<file path="config.mk">
export PLATFORM = ihp-sg13g2
export DESIGN_NAME = crc32_arbiter
export DESIGN_NICKNAME = d
export VERILOG_FILES = /design/src/rtl/crc32_arbiter.sv
export SDC_FILE = /design/constraint.sdc
export NUM_CORES = 1
export LEC_CHECK = 0
export ABC_AREA = 1
export BUFFER_PORTS_ARGS = -buffer_cell sg13g2_buf_2
export CORE_MARGIN = 20
export CORE_UTILIZATION = 54
export CTS_BUF_LIST = sg13g2_buf_8
export DETAILED_ROUTE_END_ITERATION = 16
export HOLD_SLACK_MARGIN = 0.1
export PLACE_DENSITY = 0.89
export SYNTH_ARGS = -nofsm -noshare
export SYNTH_HDL_FRONTEND = slang
export SYNTH_SLANG_ARGS = --single-unit
</file>
<file path="constraint.sdc">
create_clock -name clk -period 2.8 [get_ports clk]
set_input_delay 0.14 -clock clk [delete_from_list [all_inputs] [get_ports clk]]
set_output_delay 0.14 -clock clk [all_outputs]
set_load 0.02 [all_outputs]
</file>
<file path="src/rtl/crc32_arbiter.sv">
// Round-robin front end that time-shares one crc32_calculator between NUM_REQ requesters.
// One word per transaction: grant, issue, wait for done (with watchdog), respond.
module crc32_arbiter #(
    parameter int NUM_REQ        = 4,
    parameter int ID_W           = (NUM_REQ > 1) ? $clog2(NUM_REQ) : 1,
    parameter int TIMEOUT_CYCLES = 64
) (
    input  logic                    clk,
    input  logic                    rst_n,
    input  logic [NUM_REQ-1:0]      req_valid,
    input  logic [NUM_REQ*32-1:0]   req_data,
    output logic [NUM_REQ-1:0]      req_ready,
    output logic [NUM_REQ-1:0]      rsp_valid,
    output logic [31:0]             rsp_crc,
    output logic                    rsp_error,
    output logic [31:0]             eng_data_in,
    output logic                    eng_start,
    output logic                    eng_data_valid,
    input  logic [31:0]             eng_crc_out,
    input  logic                    eng_done,
    input  logic                    eng_ready,
    output logic                    busy,
    output logic [ID_W-1:0]         grant_id,
    output logic                    timeout_flag
);

    localparam int CNT_W = $clog2(TIMEOUT_CYCLES + 1);

    if (NUM_REQ < 2 || NUM_REQ > 16) begin : g_bad_num_req
        $error("crc32_arbiter: NUM_REQ must be in 2..16");
    end
    if (TIMEOUT_CYCLES < 2) begin : g_bad_timeout
        $error("crc32_arbiter: TIMEOUT_CYCLES must be >= 2");
    end

    typedef enum logic [1:0] {
        IDLE,
        ISSUE,
        WAIT_DONE,
        RESPOND
    } state_t;

    state_t                 r_state;
    state_t                 w_state_nxt;

    logic [ID_W-1:0]        r_last;
    logic [CNT_W-1:0]       r_cnt;
    logic [NUM_REQ-1:0]     r_req_ready;
    logic [NUM_REQ-1:0]     r_rsp_valid;
    logic [31:0]            r_rsp_crc;
    logic                   r_rsp_error;
    logic [31:0]            r_word;
    logic                   r_issue;
    logic                   r_busy;
    logic [ID_W-1:0]        r_grant;
    logic                   r_timeout;

    logic                   w_pick_found;
    logic [ID_W-1:0]        w_pick_idx;
    logic [ID_W:0]          w_scan;
    logic [31:0]            w_pick_word;
    logic                   w_grant_go;
    logic                   w_done_ok;
    logic                   w_timeout;

    // Rotating priority: scan upward from the requester after the last one served.
    always_comb begin
        w_pick_found = 1'b0;
        w_pick_idx   = '0;
        w_scan       = '0;
        for (int k = 1; k <= NUM_REQ; k++) begin
            w_scan = {1'b0, r_last} + (ID_W+1)'(k);
            if (w_scan >= (ID_W+1)'(NUM_REQ)) begin
                w_scan = w_scan - (ID_W+1)'(NUM_REQ);
            end
            if (!w_pick_found && req_valid[w_scan[ID_W-1:0]]) begin
                w_pick_found = 1'b1;
                w_pick_idx   = w_scan[ID_W-1:0];
            end
        end
    end

    always_comb begin
        w_pick_word = '0;
        for (int i = 0; i < NUM_REQ; i++) begin
            if (w_pick_idx == ID_W'(i)) begin
                w_pick_word = req_data[32*i +: 32];
            end
        end
    end

    always_comb begin
        w_state_nxt = r_state;
        w_grant_go  = 1'b0;
        w_done_ok   = 1'b0;
        w_timeout   = 1'b0;
        case (r_state)
            IDLE: begin
                if (w_pick_found && eng_ready) begin
                    w_grant_go  = 1'b1;
                    w_state_nxt = ISSUE;
                end
            end
            ISSUE: begin
                w_state_nxt = WAIT_DONE;
            end
            WAIT_DONE: begin
                // done takes precedence over a watchdog expiring on the same cycle
                if (eng_done) begin
                    w_done_ok   = 1'b1;
                    w_state_nxt = RESPOND;
                end else if (r_cnt == CNT_W'(TIMEOUT_CYCLES - 1)) begin
                    w_timeout   = 1'b1;
                    w_state_nxt = RESPOND;
                end
            end
            RESPOND: begin
                w_state_nxt = IDLE;
            end
            default: begin
                w_state_nxt = IDLE;
            end
        endcase
    end

    always_ff @(posedge clk or negedge rst_n) begin
        if (!rst_n) begin
            r_state <= IDLE;
        end else begin
            r_state <= w_state_nxt;
        end
    end

    // Counter is 0 in ISSUE and counts every cycle, so an abort lands TIMEOUT_CYCLES after ISSUE.
    always_ff @(posedge clk or negedge rst_n) begin
        if (!rst_n) begin
            r_last      <= ID_W'(NUM_REQ - 1);
            r_cnt       <= '0;
            r_req_ready <= '0;
            r_rsp_valid <= '0;
            r_rsp_crc   <= '0;
            r_rsp_error <= 1'b0;
            r_word      <= '0;
            r_issue     <= 1'b0;
            r_busy      <= 1'b0;
            r_grant     <= '0;
            r_timeout   <= 1'b0;
        end else begin
            r_req_ready <= '0;
            r_rsp_valid <= '0;
            r_issue     <= 1'b0;
            r_busy      <= (w_state_nxt != IDLE);

            if (w_grant_go) begin
                r_cnt       <= '0;
                r_req_ready <= {{(NUM_REQ-1){1'b0}}, 1'b1} << w_pick_idx;
                r_issue     <= 1'b1;
                r_word      <= w_pick_word;
                r_grant     <= w_pick_idx;
            end else if (r_state == ISSUE || r_state == WAIT_DONE) begin
                r_cnt <= r_cnt + CNT_W'(1);
            end

            if (w_done_ok) begin
                r_rsp_crc   <= eng_crc_out;
                r_rsp_error <= 1'b0;
                r_rsp_valid <= {{(NUM_REQ-1){1'b0}}, 1'b1} << r_grant;
            end else if (w_timeout) begin
                r_rsp_crc   <= '0;
                r_rsp_error <= 1'b1;
                r_timeout   <= 1'b1;
                r_rsp_valid <= {{(NUM_REQ-1){1'b0}}, 1'b1} << r_grant;
            end

            if (r_state == RESPOND) begin
                r_last <= r_grant;
            end
        end
    end

    assign req_ready      = r_req_ready;
    assign rsp_valid      = r_rsp_valid;
    assign rsp_crc        = r_rsp_crc;
    assign rsp_error      = r_rsp_error;
    assign eng_data_in    = r_word;
    assign eng_start      = r_issue;
    assign eng_data_valid = r_issue;
    assign busy           = r_busy;
    assign grant_id       = r_grant;
    assign timeout_flag   = r_timeout;

endmodule

</file>
==> results.sh <==
export IMPL_status="finished with violations"
export IMPL_violations="fanout limit"
export IMPL_clock_sinks=89
export IMPL_rsz0062_at_grt="false"
export IMPL_fmax_mhz=483
export IMPL_finalNetCount=1115
export IMPL_ys_warn_count=1
export IMPL_ys_top_cells_by_area="dfrbpq_1 (47%), nand3_1 (9.7%), nand2_1 (6.6%), nor2b_1 (5.3%), nor2_2 (4.2%)"
export IMPL_max_cap_violations=0
export IMPL_viasPerCell=5.71
export IMPL_diodes=0
export IMPL_ys_seq_elements=89
export IMPL_numCtsBuffers=17
export IMPL_metal4_length_um=1710
export IMPL_hpwlAfterDp_um=21100
export IMPL_yosysTopAreaCellShare_pct=47.0
export IMPL_core_um2=16300
export IMPL_hold_start="eng_crc_out[26]"
export IMPL_drc=0
export IMPL_max_slew_margin_pct=85.0
export IMPL_synth_cell_types=23
export IMPL_synthCells=627
export IMPL_ant_nets=0
export IMPL_finClkSkew_ns=0.00528
export IMPL_fin_cells=952
export IMPL_crit_path_start="r_last[0]"
export IMPL_dp_cells=898
export IMPL_synth_nets=795
export IMPL_track_usage_pct=12.5
export IMPL_drv_fanout=1
export IMPL_min_period_over_period_pct=73.9
export IMPL_metal3WireLength_um=12200
export IMPL_multi_input_area_um2=4090
export IMPL_hold_viol=0
export IMPL_yosysTopAreaCell="dfrbpq_1"
export IMPL_fillCellCount=713
export IMPL_crit_type="reg2reg"
export IMPL_metal2_length_um=13000
export IMPL_arrival_ns=2.17
export IMPL_clock_path_buffers=2
export IMPL_whs_path_depth=3
export IMPL_die_x_um=171
export IMPL_final_layout_size_suffix_gt1_share_pct=37.5
export IMPL_worst_pin_slew_ns=0.377
export IMPL_r2r_cells=15
export IMPL_cts_tree="built"
export IMPL_worst_slack_ns=0.730
export IMPL_antenna_found_initial=0
export IMPL_grt_remaining_overflow=0
export IMPL_finalMaxSlewViolations=0
export IMPL_setup_violations=0
export IMPL_initial_core_util_pct=56.9
export IMPL_fin_util_pct=76.0
export IMPL_reg2reg_from="r_last[0]"
export IMPL_cts_setup_buffers=0
export IMPL_leakagePower_nw=344
export IMPL_syn_area_um2=9270
export IMPL_wire_per_inst_um=28.4
export IMPL_hold_class="in2reg"
export IMPL_dp_slack_ns=0.806
export IMPL_power_density_nw_per_um2=554
export IMPL_required_ns=2.90
export IMPL_drt_iter0_drc=318
export IMPL_cp_end_kind="flip-flop"
export IMPL_tapCellCount=0
export IMPL_cts_root_buf="buf_8"
export IMPL_area_growth_pct=33.5
export IMPL_vias=5437
export IMPL_path_clk_slew_ns=0.03
export IMPL_io_pins=247
export IMPL_ff_latch_area_um2=4360
export IMPL_drt_pass1_iterations=5
export IMPL_grt_start_max_net_pins=17
export IMPL_grt_pass1_wl_um=40300
export IMPL_routabilityCongestion=0.661
export IMPL_clk_latency_ns=0.22
export IMPL_ir_drop_mv=9.01
export IMPL_tns_ns=0
export IMPL_yosysSeqAreaShare_pct=47.0
export IMPL_grt_pass1_vias=5619
export IMPL_cp_start_kind="flip-flop"
export IMPL_dieArea_um2=29300
export IMPL_fp_dieH_um=171
export IMPL_row_count=33
export IMPL_htreeDepth=4
export IMPL_io_buffers=246
export IMPL_cp_max_fo=8
export IMPL_fin_crit_ns=2.07
export IMPL_avgSynthCellArea_um2=14.8
export IMPL_drt_wl_total_um=27000
-- cells in the mapped netlist --
master,number
nand3_1,99
nor2b_2,21
nor2_2,36
nor2b_1,54
o21ai_1,40
nand4_1,2
inv_4,1
buf_2,11
nand2b_1,19
a21oi_2,10
buf_1,8
xnor2_1,2
buf_8,10
xor2_1,1
nor3_1,10
inv_1,49
buf_4,9
nand2_2,21
nand2_1,84
a21oi_1,11
dfrbpq_1,89
nor2_1,37
inv_2,3
-- worst paths after layout --
| kind | end | slack, ns |
|---|---|---|
| max | eng_data_in[13] | 0.73 |
| max in group asynchronous | rsp_valid[1] | 1.92 |
| min | rsp_crc[26] | 0.12 |
| min in group asynchronous | eng_data_in[12] | 0.13 |
| max reg2reg | eng_data_in[13] | 0.73 |
| min reg2reg | r_cnt[3] | 0.28 |
-- what timing repair did --
item,in CTS,in global routing
hold endpoints to repair,28,2
hold buffers,28,2
setup endpoints to repair,0,0
resized for setup,0,0
-- layout make-up --
class                           instances  share of cell area, %
Clock buffer                           17                   3.24
Sequential cell                        89                   35.2
Multi-Input combinational cell        447                   33.0
Timing Repair Buffer                  339                   25.8
Clock inverter                          7                  0.308
Inverter                               53                   2.42
-- cell families after synthesis --
family / synth area share [%]
and+or+nand+nor: 37.1
AOI/OAI and AO/OA: 6.55
buffers and inverters: 8.88
xor gates and xnor gates: 0.470
DFF: 47.0
-- registers in the layout, indices dropped and copies added, names as in the netlist --
name / count
eng_data_in: 32
eng_data_valid: 1
r_state: 2
busy: 1
grant_id: 2
rsp_valid: 4
rsp_crc: 32
timeout_flag: 1
r_last: 2
rsp_error: 1
req_ready: 4
r_cnt: 7
-- power breakdown --
group	switching, mW	internal [mW]
registers	0.212	2.49
clock network	0.330	0.450
logic	2.11	1.27
total	2.65	4.21
-- cell usage in the layout (no fill, tap or decap) --
cell           count
a21oi_1           11
a21oi_2           10
buf_1             61
buf_2            247
buf_4              1
buf_8             17
dfrbpq_1          89
dlygate4sd3_1     30
inv_1             56
inv_2              3
inv_4              1
nand2_1           84
nand2_2           21
nand2b_1          19
nand3_1           99
nand4_1            2
nor2_1            37
nor2_2            36
nor2b_1           54
nor2b_2           21
nor3_1            10
o21ai_1           40
xnor2_1            2
xor2_1             1
-- metal layers --
metal | vias to the layer above | share of wire (%) | track usage (%)
Metal1 | 2717 | - | -
Metal2 | 2466 | 48 | 30.3
Metal3 | 244 | 45 | 19.7
Metal4 | 10 | 6.3 | 1.32
Metal5 | - | 0.36 | 0
-- through the flow --
stage	cell area [um^2]	hold slack, ns	power, mW
2_1_floorplan	9270	0.221	5.20
3_3_place_gp	11400	0.273	5.87
3_5_place_dp	11400	0.278	6.00
4_1_cts	12300	0.101	6.81
5_1_grt	12400	0.111	7.28
6_report	12400	0.117	6.86
-- critical path: stages (launching register included) --
cell      delay [ns]
dfrbpq_1        0.25
buf_1           0.20
nand2_1         0.13
nand2_2         0.07
nor2_2          0.06
nor3_1          0.13
nand2_1         0.10
nand2_2         0.09
buf_2           0.15
buf_1           0.15
buf_1           0.18
nand2_1         0.16
nor2b_1         0.08
nor2_1          0.04
nor2b_1         0.08
nor2b_1         0.06
Note: power is estimated with default switching activity, not from simulation.
